[src/rtl/alu_op_sequencer.sv]
`default_nettype none
// ============================================================================
// Module   : alu_op_sequencer
// Purpose  : Multi-cycle controller that runs one register-to-register ALU
//            instruction at a time over a single-port 8x16 register bank.
//            Operands are read one per cycle through rb_sel, the ALU result
//            is registered, then written back to the destination register.
// Ports    : clock / reset (active-low, async assert)
//            instr_valid, instr[15:0], instr_ready   - instruction handshake
//              instr[11:9]=f, [8:6]=rd, [5:3]=rs, [2:0]=rt, [15:12] ignored
//            done (1-cycle retire pulse), busy (state != IDLE)
//            rb_sel, rb_write, rb_wdata, rb_rdata    - register bank port
//            alu_x, alu_y, alu_f, alu_z, alu_cy, alu_cym1 - ALU port
//            flags[3:0] = {N, Z, C, V}
// Config   : ALU_SEQ_FLAGS_EN - when defined, the status-flag register is
//            built; otherwise flags is tied to 4'b0000.
// Revision : 1.0 - initial release
// ============================================================================
module alu_op_sequencer (
    input  logic        clock,
    input  logic        reset,
    input  logic        instr_valid,
    input  logic [15:0] instr,
    output logic        instr_ready,
    output logic        done,
    output logic        busy,
    output logic [2:0]  rb_sel,
    output logic        rb_write,
    output logic [15:0] rb_wdata,
    input  logic [15:0] rb_rdata,
    output logic [15:0] alu_x,
    output logic [15:0] alu_y,
    output logic [2:0]  alu_f,
    input  logic [15:0] alu_z,
    input  logic        alu_cy,
    input  logic        alu_cym1,
    output logic [3:0]  flags
);

    localparam logic [2:0] c_F_INC = 3'b001;
    localparam logic [2:0] c_F_ADD = 3'b010;
    localparam logic [2:0] c_F_OR  = 3'b100;
    localparam logic [2:0] c_F_DEC = 3'b110;
    localparam logic [2:0] c_F_NOP = 3'b111;

    typedef enum logic [2:0] {
        S_IDLE = 3'd0,
        S_RDX  = 3'd1,
        S_RDY  = 3'd2,
        S_EXEC = 3'd3,
        S_WB   = 3'd4
    } state_t;

    state_t      r_state;
    state_t      w_state_next;
    logic [11:0] r_instr;
    logic [15:0] r_x;
    logic [15:0] r_y;
    logic [15:0] r_z;

    logic [2:0]  w_f;
    logic [2:0]  w_rd;
    logic [2:0]  w_rs;
    logic [2:0]  w_rt;
    logic        w_binary;

    assign w_f      = r_instr[11:9];
    assign w_rd     = r_instr[8:6];
    assign w_rs     = r_instr[5:3];
    assign w_rt     = r_instr[2:0];
    assign w_binary = (w_f == c_F_ADD) || (w_f == c_F_OR);
    assign busy     = (r_state != S_IDLE);

    // State and datapath registers. Y is cleared in RDX so unary ops see 0;
    // binary ops overwrite it in RDY.
    always_ff @(posedge clock or negedge reset) begin
        if (!reset) begin
            r_state <= S_IDLE;
            r_instr <= '0;
            r_x     <= '0;
            r_y     <= '0;
            r_z     <= '0;
        end else begin
            r_state <= w_state_next;
            case (r_state)
                S_IDLE: if (instr_valid && instr_ready) r_instr <= instr[11:0];
                S_RDX: begin
                    r_x <= rb_rdata;
                    r_y <= '0;
                end
                S_RDY:  r_y <= rb_rdata;
                S_EXEC: r_z <= alu_z;
                default: ;
            endcase
        end
    end

    // Next-state and output decode; every output idles at 0.
    always_comb begin
        w_state_next = r_state;
        instr_ready  = 1'b0;
        done         = 1'b0;
        rb_sel       = 3'd0;
        rb_write     = 1'b0;
        rb_wdata     = 16'h0000;
        alu_x        = 16'h0000;
        alu_y        = 16'h0000;
        alu_f        = 3'd0;
        case (r_state)
            S_IDLE: begin
                // Gated by reset so ready drops the moment reset asserts.
                instr_ready = reset;
                if (instr_valid && reset) w_state_next = S_RDX;
            end
            S_RDX: begin
                rb_sel       = w_rs;
                w_state_next = w_binary ? S_RDY : S_EXEC;
            end
            S_RDY: begin
                rb_sel       = w_rt;
                w_state_next = S_EXEC;
            end
            S_EXEC: begin
                alu_x        = r_x;
                alu_y        = r_y;
                alu_f        = w_f;
                w_state_next = S_WB;
            end
            S_WB: begin
                rb_sel       = w_rd;
                rb_wdata     = r_z;
                rb_write     = (w_f != c_F_NOP);
                done         = 1'b1;
                w_state_next = S_IDLE;
            end
            default: w_state_next = S_IDLE;
        endcase
    end

`ifdef ALU_SEQ_FLAGS_EN
    logic [3:0] r_flags;
    logic       w_arith;
    logic       w_unused_instr;

    // Only the adder-type functions produce a meaningful carry/overflow.
    assign w_arith = (w_f == c_F_INC) || (w_f == c_F_ADD) || (w_f == c_F_DEC);

    always_ff @(posedge clock or negedge reset) begin
        if (!reset) begin
            r_flags <= 4'b0000;
        end else if ((r_state == S_EXEC) && (w_f != c_F_NOP)) begin
            r_flags[3] <= alu_z[15];
            r_flags[2] <= (alu_z == 16'h0000);
            if (w_arith) begin
                r_flags[1] <= alu_cy;
                r_flags[0] <= alu_cy ^ alu_cym1;
            end
        end
    end

    assign flags          = r_flags;
    assign w_unused_instr = &{1'b0, instr[15:12]};
`else
    logic w_unused_instr;

    assign flags          = 4'b0000;
    assign w_unused_instr = &{1'b0, instr[15:12], alu_cy, alu_cym1};
`endif

endmodule
`default_nettype wire

[config.mk]
export PLATFORM = asap7
export DESIGN_NAME = alu_op_sequencer
export DESIGN_NICKNAME = d
export VERILOG_FILES = /design/src/rtl/alu_op_sequencer.sv
export SDC_FILE = /design/constraint.sdc
export NUM_CORES = 1
export LEC_CHECK = 0
export BUFFER_PORTS_ARGS = -buffer_cell BUFx4_ASAP7_75t_R
export CAP_MARGIN = 20
export CORE_UTILIZATION = 52
export CORNER = TC
export DETAILED_ROUTE_END_ITERATION = 6
export PLACE_DENSITY = 0.82
export SYNTH_ARGS = -nofsm -noshare
export SYNTH_HDL_FRONTEND = slang
export SYNTH_SLANG_ARGS = --single-unit
[constraint.sdc]
# times in ps, capacitances in fF
create_clock -name clock -period 260 [get_ports clock]
set_input_delay 39 -clock clock [delete_from_list [all_inputs] [get_ports clock]]
set_output_delay 39 -clock clock [all_outputs]
set_load 1 [all_outputs]
**After elaboration in Yosys (flattened, before gate mapping)**

Cells that the tools add are included.

- Bits in registers: 63
- Bits in latches: 0
- Memory bits (writable): 0
- Bits in read-only memories: 0
- Output and inout bits: 62
- Logic and storage cells: 32
- Memories kept: 0

- Add/subtract/negate cells: 0
- Multipliers: 0
- Divide/modulo/power cells: 0
- $lt $le $gt $ge: 0
- Eq/ne operators: 8
- Shifts and indexed selects: 0
- Mux-type cells: 12
- Bitwise gates (word level): 0
- Reduce and logical (&&, ||, !) cells: 7

Operators by type and width:

| cell | number |
|---|---|
| $mux 16 | 3 |
| $pmux 16 s2 | 1 |
| $pmux 3 s4 | 1 |
| $eq 3x2->1 const B | 3 |
| $pmux 3 s3 | 1 |
| $eq 3x3->1 const B | 2 |
| $mux 3 | 2 |
| $mux 1 | 4 |
| $eq 3x1->1 const B | 1 |
| $logic_not 3->1 | 1 |
| $ne 3x3->1 const B | 1 |
| $reduce_bool 3->1 | 1 |
| $logic_and 1x1->1 | 2 |
| $ne 2x2->1 const B | 1 |
| $reduce_and 2->1 | 1 |
| $reduce_bool 2->1 | 1 |
| $logic_or 1x1->1 | 1 |

**Longest topological paths before layout**

Gate-level depths: netlist (run 1).

- Word-level depth: 4
- Gate-level depth with buffers: 6

**Least setup slack after synthesis (run 1)**

No wires, ideal clock.

- Kind: flip-flop to output port
- Start: register r_state[2]
- End: output port alu_y[10]
- Arrival: 210.7 ps
- Required time: 221.0 ps
- Slack: 10.3 ps
- Cell stages (with the launch flop): 7
- Path buffers: 2
- Cell sequence: DFFASRHQNx1 > INVx2 > OR3x1 > INVx2 > BUFx6f > BUFx6f > AND2x4

- Cells in the longest elaborated chain, start to end: 2

Ends and longest elaborated chain:

| item | line | RTL |
|---|---|---|
| start, declared | 54 | `state_t r_state;` |
| start signal, assigned | 84 | `r_state <= w_state_next;` |
| $eq 3x2->1 | 109 | `case (r_state)` |
| $mux 16 | 109 |  |
| end, declared | 32 | `output logic [15:0] alu_y,` |

Every way passes these cells.

**Worst setup path in the final report (run 1)**

- Start: register r_state[0]
- End: output port rb_wdata[2]

- Cells in the longest elaborated chain, start to end: 2

Ends and longest elaborated chain:

| item | line | RTL |
|---|---|---|
| $eq 3x3->1 | 109 |  |
| $mux 16 | 109 |  |
| end, declared | 29 | `output logic [15:0] rb_wdata,` |

Every way passes these cells.

==> results by stage, run 1 <==
Placement:
- Summed over all nets, the half-perimeter wirelength after detailed placement is 666.8 um.
- Port buffering added around 100 buffers.
- The final weighted congestion in routability-driven placement is 0.5383.
- Counting tap cells, the placed design contains a total of 518 instances.

Final layout:
- In the final layout, the share of cells above drive strength 1 is 0.5104.
- The filler-free cell count of the finished design is 595.
- The signed area change from the synthesized netlist to the final layout is 58.57%.
- For this run, the post-layout net count is 575.
- The number of antenna diodes in the final layout is 0.

STA:
- For this run, the top clock speed supported by timing is 3106 MHz.
- The worst slew margin relative to its limit is 0.4859.
- Setup violations remaining at the end of the flow were counted as 58.
- The slack of the critical path is -61.98 ps.
- The ratio of final minimum period to clock period is 1.238.
- For the pin with the worst max-slew slack, the measured transition is 164.5 ps.
- Setup repair after global routing could not meet its margin everywhere.
- The count of final hold-check violations came to 0.
- After layout, the minimum clock period comes to 322.0 ps.
- For the final routed database, the setup TNS stands at -2710 ps.
- On the final layout, the worst clock skew is about 6 ps.
- The max-slew violation count is 0.

Pwr:
- In this run the power density over the cells is 22900 nW/um2.
- The switching share of power is 0.3828.
- The switching component of the power is 0.6291 mW.
- Across the VDD grid, the largest voltage drop is 7.994 mV.
- The share of total power dissipated in combinational logic is 0.532.
- For this design the static power due to leakage is 68.40 nW.
- The internal power of the cells totals approximately 1.0 mW.
- The share of total power dissipated in sequential elements is 0.356.
- The share of total power dissipated in the clock network is 0.113.

Global routing:
- Entering global routing, the biggest net connects 57 pins.
- The residual overflow from global routing is 0.
- The first global-routing pass estimated 1646 um of wire.
- The number of global-route vias before repair is 3384.
- Across every metal layer, demand over resource in global routing totals 0.1029.

Clock tree:
- TritonCTS built the clock tree.
- The H-tree generated during clock tree synthesis spans 3 levels.
- The clock transition at the register clock pins on the worst setup and hold paths after CTS is approximately 35 ps.
- The clock tree root driver cell is BUFx2.
- The longest clock path from root to sink contains 2 buffers.
- The number of clock sinks is 63.
- Clock latency on the worst-skew pair, taken at its later pin, is around 63 ps.
- The TritonCTS buffer count is 9.

Synth:
- Synthesis produced a netlist whose cell count is 287.
- The most used flip-flop cell after synthesis is DFFASRHQNx1.
- The proportion of synthesized chip area in sequential cells is 0.5277.
- For this run, the number of Yosys warnings is 1.
- The synthesized area divided by synthesized cell count is 0.1577 um2.
- The cell area that synthesis handed to floorplanning was 45.26 um2.
- The number of distinct library cells after synthesis is 26.
- The library cell with the largest summed area after synthesis is DFFASRHQNx1.
- Counting flops with an async set or reset pin after synthesis yields a share of 1.000.
- The share of synthesized area in the top cell type comes to 0.5277.
- Ranked by total cell area, the synthesized netlist is headed by DFFASRHQNx1 53%, NOR2x1 13%, AO21x1 8.1%.
- After synthesis the netlist holds a flip-flop and latch count of 63.

Critical path:
- The slowest stage of the critical path is the DFFASRHQNx1 cell.
- The delay of the slowest cell on the worst path is about 70 ps.
- The startpoint type of the worst setup path is a register.
- The largest driver fanout on the critical path is 5.
- The required time of the worst setup path is 221 ps.
- Walking the worst path, the cells encountered are BUFx3 -> INVx3 -> OR3x2 -> BUFx6f -> NOR2x1 -> BUFx4f.
- The setup slack on the worst flop-to-flop path is around 1.7 ps.
- The nature of the critical path endpoint is a primary output.
- Data on the critical path arrives at its endpoint at 283 ps.
- The critical path is of the reg -> out type.

Detailed routing:
- For this block, the routed nets add up to 1146 um of wire.
- The average vias per placed instance is 6.092.
- The first-iteration detailed-routing DRC count is 116.
- The routed via count is approximately 3600.
- The number of nets with antenna violations after detailed routing is 0.
- The residual DRC count is 0.
- The detailed-router iteration count before antenna repair is 2.
- Dividing the detail-routed wire length by the instance count gives 1.926 um.

Outcome:
- The final reports fail on setup timing.
- The run finished, with violations left.

Floorplanning:
- The total number of placement rows is 34.
- The total die area is 128.3 um2.
- From bottom edge to top edge, the die measures 11.33 um.
- The horizontal die dimension is about 11 um.
- For this configuration, the core starts out at a cell density of 0.5308.
- The core outline area is 85.26 um2.
- In this run the count of I/O pins placed on the die edge is 115.

Job:
- The max-capacitance violation count is 0.

Min path:
- The type of the most critical hold path is in -> async.
registers in the layout (all words and copies together), names as in the netlist:
| signal | cells |
|---|---|
| r_x | 16 |
| r_state | 3 |
| r_z | 16 |
| r_instr | 12 |
| r_y | 16 |
cell usage after synthesis (4+ instances only):
cell type and instances:
AO22x2 9, NOR2x1 69, AO21x1 42, AO22x1 7
BUFx3 8, NOR2x2 11, INVx1 20, BUFx2 8
AND2x4 9, DFFASRHQNx1 63, AND2x2 9, BUFx6f 4
per-layer routing:
metal	routed length, um	track usage	vias to the layer above
M1	-	-	1319
M4	132	0.04626	58
M2	368	0.2187	1977
M7	0	0	-
M6	0	0	0
M5	48	0.03598	0
M3	596	0.2062	271
cell type report:
class | count | area (um2)
repair buffers | 181 | 20.81
inverters | 23 | 1.108
well taps | 68 | 1.983
flip-flops and latches | 63 | 23.88
tie cells | 67 | 2.931
clock inverters | 4 | 0.3353
fillers | 349 | 13.50
multi-input cells | 177 | 19.61
clock buffers | 12 | 1.108
worst max-delay path: cells and delay by family (launching register included):
family | cells | cell delay, ps
buffers and inverters | 4 | 82
flip-flops | 1 | 70
AND/OR/NAND/NOR | 2 | 64
metrics by stage:
stage	setup slack [ps]	hold slack, ps	util	area [um2]	power (mW)
floorplan	10.29	17.84	-	48.10	1.084
detailed placement	13.33	43.66	0.7067	60.26	1.254
CTS	-56.30	0.03113	0.7972	67.97	1.540
finish	-61.98	11.87	0.8417	71.76	1.643
global placement	15.41	42.85	0.7067	60.26	1.243
global route	-71.47	8.407	0.8417	71.76	1.694
cell usage in the layout (no fill, tap or decap), types with 12 or more instances in the layout:
cell type / netlist / final
DFFASRHQNx1: 63 / 63
BUFx4f: 1 / 12
BUFx6f: 4 / 56
TIEHIx1: 1 / 63
AND2x4: 9 / 17
BUFx2: 8 / 56
NOR2x2: 11 / 28
NOR2x1: 69 / 52
BUFx4: 0 / 47
BUFx3: 8 / 12
INVx1: 20 / 18
AO21x1: 42 / 42
power by group through the flow:
stage	clock network, mW	registers (mW)	logic (mW)
after floorplan	0	0.570	0.514
after global placement	0	0.573	0.669
after detailed placement	0	0.576	0.678
after CTS	0.183	0.574	0.783
after global routing	0.194	0.592	0.909
final	0.185	0.584	0.874
what timing repair did:
item / 4_1_cts / 5_1_grt
pin swaps: 2 / 3
setup buffers: 7 / 4
cloned: 5 / 2
hold buffers: 34 / 12
setup endpoints to repair: 58 / 85
resized for setup: 95 / 78
endpoints found under the hold margin: 46 / 16
path summary, 6_finish.rpt:
kind	start	depth (start not counted)	end
worst max register to register	r_state[0]$_DFFE_PN0P_	7	r_z[13]$_DFFE_PN0P_
min in group clock	rb_rdata[14]	3	r_x[14]$_DFFE_PN0P_
worst min register to register	r_y[14]$_DFFE_PN0P_	2	r_y[14]$_DFFE_PN0P_
worst min-delay path	reset	3	r_instr[9]$_DFFE_PN0P_
max in group asynchronous	reset	3	r_x[9]$_DFFE_PN0P_
worst max-delay path	r_state[0]$_DFFE_PN0P_	6	rb_wdata[2]
cells by family (layout without fill, tap and decap cells):
| logic type | after synthesis | count (layout) | synth area share |
|---|---|---|---|
| compound gates | 68 | 68 | 0.1591 |
| xor+xnor | 1 | 1 | 0.003544 |
| buf+inv | 45 | 220 | 0.07281 |
| other cells | 2 | 67 | 0.001933 |
| simple gates | 108 | 108 | 0.2349 |
| flops | 63 | 63 | 0.5277 |
Power figures use the tool's default switching activity.
==> run 2, diff against run 1 <==
--- a/config.mk
+++ b/config.mk
@@ -5,7 +5,7 @@
 export SDC_FILE = /design/constraint.sdc
 export NUM_CORES = 1
 export LEC_CHECK = 0
-export BUFFER_PORTS_ARGS = -buffer_cell BUFx4_ASAP7_75t_R
+export BUFFER_PORTS_ARGS = -buffer_cell BUFx2_ASAP7_75t_R
 export CAP_MARGIN = 20
 export CORE_UTILIZATION = 52
 export CORNER = TC
==> run 2 against run 1 <==
- the flow still finishes with violations (setup timing)
- critical path depth fell by 1
- via count is 5.0% lower
- worst setup slack better by 25 ps
- sequential power is 3% lower
- cell count decreased by 1.2%
- clock power shrank 5%
- combinational power is 15% lower
- clock skew is 0.64 ps lower
- final area is 8.8% lower
- fmax up 8.3%
- wire length down 15%
- critical path type unchanged
- largest power group unchanged
- highest routed layer unchanged
==> results by stage, run 2 (same netlist as run 1, synthesis figures left out) <==
Outcome:
- The run finished, with violations left.
- The checks that failed: setup timing.

Pwr:
- The design draws 1.487 mW.
- The static leakage is 54.06 nW.
- The total power divided by cell area is 22730 nW/um2.
- The maximum VDD drop is around 7.4 mV.

Final layout:
- The largest registers in the layout are r_x (16), r_y (16), r_z (16).
- The final core utilization is 0.7674.
- The library cells used most frequently in the layout, excluding fill and tap cells, are 119 x BUFx2, 69 x NOR2x1, 63 x DFFASRHQNx1, 63 x TIEHIx1, 42 x AO21x1.
- Fill cells in the final layout number 420.
- The most common cell after layout, fill and taps aside is BUFx2.
- Relative to the synthesized area, the layout overhead comes to 44.59%.
- Once layout is complete, the cells apart from fillers number 588.
- The share of cells above drive strength 1 is 0.4673.
- After the last flow step, the layout net total stands at ~570.
- 0 antenna diodes ended up in the layout.

STA:
- In the final timing run, aggregate negative setup slack is -1860 ps.
- In this run the tightest slew margin relative to its limit is 0.4208.
- Across all setup checks in the final design, the least slack found is -37.38 ps.
- The count of final hold-check violations is 0.
- The achievable frequency is about 3400 MHz.
- The final clock skew is ~5.5 ps.
- The ratio of final minimum period to clock period is 1.144.
- Setup repair after global routing could not meet its margin everywhere.
- The shortest clock period the worst path allows after layout is 297.4 ps.
- The max-slew violation count is 0.
- At the pin with the least slew margin, the transition time is 185.3 ps.
- Setup violations remaining at the end of the flow were counted as 58.

Global routing:
- The total routing usage reported by global routing is 0.09710.
- Entering global routing, the biggest net connects 57 pins.
- The global-route wire length before repair is approximately 1600 um.
- The number of global-route vias before repair came to between 3000 and 4000.
- The residual overflow from global routing is 0.

Critical path:
- The startpoint type of the worst setup path is a register.
- The arrival time of data at the critical path endpoint is 258 ps.
- The classification of the worst setup path is reg -> out.
- The required time of the worst setup path is ~220 ps.
- The largest driver fanout on the critical path is 5.
- The nature of the critical path endpoint is a primary output.

Clock tree:
- The clock tree root driver cell is BUFx2.
- The clock transition at the register clock pins on the worst setup and hold paths after CTS is 31 ps.
- The number of clock sinks is 63.
- The TritonCTS buffer count is 9.
- The number of levels in the clock H-tree is 3.
- The source-to-sink clock delay at the later pin of the worst-skew pair is 60 ps.
- The CTS tree is built.
- The maximum root-to-sink buffer count is 2.

Detailed routing:
- Before antenna repair, the detailed router went through 2 iterations.
- The residual DRC count is 0.
- The average detailed-routed wire length per instance is ~1.7 um.
- After detailed routing, the number of vias per cell comes to between 5 and 6.
- The aggregate routed wire length is 974 um.
- After the first detailed-routing iteration, the DRC count stood at 64.
- The routed via count is between 3000 and 4000.
- The number of nets with antenna violations after detailed routing is 0.

Floorplanning:
- The total die area is 128.3 um2.
- The core region is 85.26 um2.
- The number of placed I/O pins is 115.
- The vertical die dimension is ~11 um.
- The total number of placement rows is 34.
- The initial core utilization is 0.5308.
- In this run the horizontal extent of the chip is ~11 um.

Placement:
- The final weighted congestion in routability-driven placement is approximately 0.54.
- The post-placement cell count is 515.
- Once detailed placement completed, the half-perimeter wirelength came to 654.4 um.
- The number of buffer cells added on primary ports is 104.
- The post-placement setup slack is 12.35 ps.

Min path:
- The type of the most critical hold path is in -> reg.

Job:
- The max-capacitance violation count is 0.
run 2: cell count changes in the layout (fill, tap and decap cells not counted), sizes merged:
| cell | before | now |
|---|---|---|
| INV | 27 | 25 |
| BUF | 193 | 188 |
run 2: final cells by class:
cell class / instances / area, um2 / share of cell area
flip-flops and latches: 63 / 23.88 / 0.3650
multi-input cells: 177 / 18.49 / 0.2825
repair buffers: 176 / 15.51 / 0.2371
tie cells: 67 / 2.931 / 0.04479
well taps: 68 / 1.983 / 0.03030
clock buffers: 12 / 1.268 / 0.01939
inverters: 23 / 1.137 / 0.01738
repair inverters: 2 / 0.2333 / 0.003565
run 2: power breakdown:
group	switching (mW)	internal, mW	total [mW]
Clock	0.0919	0.0827	0.175
Combinational	0.354	0.392	0.746
Sequential	0.108	0.459	0.567
run 2: worst paths after layout:
check,from,end,slack [ps],cells after the start
min,instr[4],r_instr[4]$_DFFE_PN0P_,10,3
min reg2reg,r_y[5]$_DFFE_PN0P_,r_y[5]$_DFFE_PN0P_,69,2
max reg2reg,r_state[0]$_DFFE_PN0P_,r_x[10]$_DFFE_PN0P_,8,7
max in group asynchronous,reset,r_instr[3]$_DFFE_PN0P_,162,3
min in group asynchronous,reset,r_instr[1]$_DFFE_PN0P_,12,3
max,r_state[2]$_DFFE_PN0P_,rb_sel[2],-37,5
run 2: per-stage QoR:
step           hold slack [ps]  instance area [um2]
2_1_floorplan            17.84                48.10
3_3_place_gp             42.24                56.85
6_report                 9.661                65.44
5_1_grt                  3.648                65.44
3_5_place_dp             43.26                56.85
4_1_cts                  6.751                63.98
run 2: what timing repair did:
item	4_1_cts	5_1_grt
cloned	4	0
setup buffers	10	1
setup endpoints to repair	57	63
hold buffers	46	0
pin swaps	1	0
hold endpoints to repair	67	0
resized for setup	57	34
run 2: worst max-delay path: stages (launching register included):
cell and delay [ps]:
DFFASRHQNx1 68, BUFx3 26, OR3x2 44, BUFx6f 27, OAI22x1 14, BUFx3 21
run 2: layer usage:
| metal | global-route usage | vias to the layer above | wire length, um |
|---|---|---|---|
| M7 | 0 | - | 0 |
| M1 | - | 1309 | - |
| M5 | 0.03831 | 0 | 50 |
| M3 | 0.1973 | 250 | 483 |
| M6 | 0 | 0 | 0 |
| M4 | 0.04851 | 64 | 124 |
| M2 | 0.1942 | 1819 | 316 |
==> run 3, diff against run 2 <==
--- a/config.mk
+++ b/config.mk
@@ -11,6 +11,7 @@
 export CORNER = TC
 export DETAILED_ROUTE_END_ITERATION = 6
 export PLACE_DENSITY = 0.82
+export REMOVE_ABC_BUFFERS = 1
 export SYNTH_ARGS = -nofsm -noshare
 export SYNTH_HDL_FRONTEND = slang
 export SYNTH_SLANG_ARGS = --single-unit
==> run 3 against run 2 <==
- the run still ends with setup timing unresolved
- hold slack got worse by 5.6 ps
- combinational power down 0.9%
- clock skew rose by 0.45 ps
- critical endpoint is now rb_sel[1]
- utilization is 0.10 points lower
- highest routed layer unchanged
- global-route usage about the same
==> results by stage, run 3 (same netlist as run 1, synthesis figures left out) <==
Global routing:
- The global-route wire length before repair is 1574 um.
- For this run, the total global-route usage over all layers was measured as 0.09685.
- The largest net degree at the start of global routing is 34.
- After global routing the overflow that remains totals 0.
- The number of global-route vias before repair came to around 3400.

Final layout:
- The share of cells above drive strength 1 is 0.4662.
- The filler cell count is 380.
- The final core utilization is 0.7664.
- The number of antenna diodes in the final layout is 0.
- The filler-free cell count of the finished design is roughly 600.
- The library cells used most frequently in the layout, excluding fill and tap cells, are 118 x BUFx2, 68 x NOR2x1, 63 x DFFASRHQNx1, 63 x TIEHIx1, 42 x AO21x1.
- The final layout contains 565 nets.
- The library cell used most frequently in the layout, excluding fill and tap cells, is BUFx2.
- The largest registers in the layout are r_x (16), r_y (16), r_z (16).
- The signed area change from the synthesized netlist to the final layout is 44.40%.

Clock tree:
- The source-to-sink clock delay at the later pin of the worst-skew pair is 61 ps.
- Clock-pin slew was measured on the worst setup and hold paths at around 32 ps.
- CTS built an H-tree with a depth of 3.
- TritonCTS created 9 clock buffers.
- The number of clock sinks is 63.
- The CTS tree is built.
- No sink is reached through more buffers than the 2 on the longest clock path.
- The clock tree root driver cell is BUFx2.

Floorplanning:
- The die is 11.33 um wide.
- The core region is 85.26 um2.
- The floorplan has 34 rows.
- The initial utilization of the core area, before any placement, comes to 0.5308.
- The vertical die dimension is 11.33 um.
- The number of placed I/O pins is 115.
- The die covers 128.3 um2.

Critical path:
- STA classifies the critical path startpoint as a register.
- Among the stages of the critical path, the cell type that occurs most often is BUFx3.
- The delay of the slowest cell on the worst path is 70 ps.
- The setup path with the least slack is of type reg -> out.
- The slowest stage cell on the critical path is DFFASRHQNx1.
- STA classifies the critical path endpoint as a primary output.
- Walking the worst path, the cells encountered are BUFx3 -> OR3x2 -> BUFx6f -> OAI22x1 -> BUFx3.
- The arrival time of data at the critical path endpoint is 264 ps.
- The required time of the worst setup path is 221 ps.
- The largest driver fanout on the critical path is 5.

STA:
- Setup repair after global routing could not meet its margin everywhere.
- The actual slew at the worst max-slew pin is 104.1 ps.
- The max-slew violation count is 0.
- Across the routed clock network, the largest skew measured is 5.923 ps.
- The worst slew margin relative to its limit is 0.6747.
- The shortest clock period the worst path allows after layout is 302.5 ps.
- Timing would allow up to 3305 MHz.
- The ratio of final minimum period to clock period is 1.164.
- The tightest hold path in the finished design has a slack of 4.062 ps.
- The count of final hold-check violations is 0.
- Across all setup checks in the final design, the least slack found is -42.54 ps.
- Setup violations remaining at the end of the flow were counted as a little under 60.

Outcome:
- The checks that failed: setup timing.
- The run finished, with violations left.

Pwr:
- In this run the static leakage power is 53.57 nW.
- The part of the power in the clock network is 0.132.
- The cell internal power dissipation is about 0.95 mW.
- Power spread over the standard cell area amounts to 23070 nW/um2.
- For this design the total switching power over the nets is approximately 0.56 mW.
- The share of total power dissipated in combinational logic is 0.490.
- The worst-case IR drop observed on VDD is 8.802 mV.
- The share of total power dissipated in sequential elements is 0.378.
- Of the total power, the share spent switching nets is 0.3706.
- The post-route total power is between 1.5 and 2 mW.

Detailed routing:
- In the routed design, unresolved DRC markers number 0.
- The detailed router finished its first iteration with 84 violations.
- The routed layout has 3452 vias.
- The aggregate routed wire length is about 990 um.
- After detailed routing, the average wire length per cell comes to 1.691 um.
- The average vias per placed instance is between 5 and 6.
- The first detailed-routing pass took 4 iterations.
- The number of nets with antenna violations after detailed routing is 0.

Placement:
- At the end of routability-driven placement, the weighted congestion stood at roughly 0.53.
- The detailed-placement wirelength estimate is 658.3 um.
- Timing analysis after detailed placement gives a worst setup slack of 15.15 ps.
- The number of buffer cells added on primary ports is 104.
- Once placement completed, the tool counted placed cells totaling 516.

Min path:
- The tightest min-delay check is of the in -> async type.

Job:
- The max-capacitance violation count is 0.
-- run 3: changes by cell type in the layout (fill, tap and decap cells not counted), moves of 2 or more --
cell    before  now
BUFx6f      21   24
INVx2        2    5
BUFx8        0    2
INVx6        3    0
BUFx3       41   36
-- run 3: stage by stage --
| step | setup TNS, ps | area (um2) |
|---|---|---|
| 2_1_floorplan | -9833 | 45.85 |
| 3_3_place_gp | 0 | 57.05 |
| 3_5_place_dp | 0 | 57.05 |
| 4_1_cts | -2243 | 64.30 |
| 5_1_grt | -2780 | 65.35 |
| 6_report | -2073 | 65.35 |
-- run 3: critical path, delay by kind of cell (launching register included) --
kind,cells,cell delay [ps]
AO/OA/AOI/OAI,1,16
AND/OR/NAND/NOR,1,42
flip-flops,1,70
buffers and inverters,3,74
-- run 3: repair_timing --
| item | 4_1_cts | 5_1_grt |
|---|---|---|
| pin swaps | 15 | 4 |
| hold buffers | 44 | 0 |
| gates resized for setup | 66 | 19 |
| endpoints found under the setup margin | 58 | 76 |
| hold endpoints to repair | 60 | 0 |
| cloned | 2 | 1 |
| setup buffers | 4 | 2 |
-- run 3: routing by layer --
| layer | track usage | vias to the layer above | routed length (um) |
|---|---|---|---|
| M1 | - | 1299 | - |
| M2 | 0.2092 | 1816 | 328 |
| M3 | 0.1909 | 275 | 471 |
| M4 | 0.03983 | 62 | 137 |
| M5 | 0.03831 | 0 | 51 |
| M6 | 0 | 0 | 0 |
| M7 | 0 | - | 0 |
-- run 3: worst paths after layout --
path / slack (ps) / cells after the start / end / start
setup / recovery: -43 / 5 / rb_sel[1] / r_state[2]$_DFFE_PN0P_
hold / removal: 4 / 2 / r_z[13]$_DFFE_PN0P_ / reset
setup reg to reg: -0.4 / 6 / r_y[2]$_DFFE_PN0P_ / r_state[0]$_DFFE_PN0P_
hold reg to reg: 68 / 2 / r_y[9]$_DFFE_PN0P_ / r_y[9]$_DFFE_PN0P_
max in group asynchronous: 214 / 2 / r_x[11]$_DFFE_PN0P_ / reset
min in group clock: 9 / 3 / r_instr[1]$_DFFE_PN0P_ / instr[1]
-- run 3: area by class of cell --
cell class,instances,area (um2),share of cell area
multi-input combinational,177,18.59,0.2845
sequential,63,23.88,0.3655
tap,68,1.983,0.03034
timing repair buffer,171,15.24,0.2332
clock buffer,15,1.560,0.02387
clock inverter,1,0.08748,0.001339
inverter,23,1.079,0.01651
tie,67,2.931,0.04485
-- run 3: power groups by stage --
stage | Clock [mW] | Combinational [mW] | Sequential, mW
floorplan | 0 | 0.468 | 0.570
global placement | 0 | 0.619 | 0.575
detailed placement | 0 | 0.631 | 0.577
CTS | 0.200 | 0.702 | 0.568
global route | 0.209 | 0.774 | 0.577
finish | 0.199 | 0.739 | 0.569
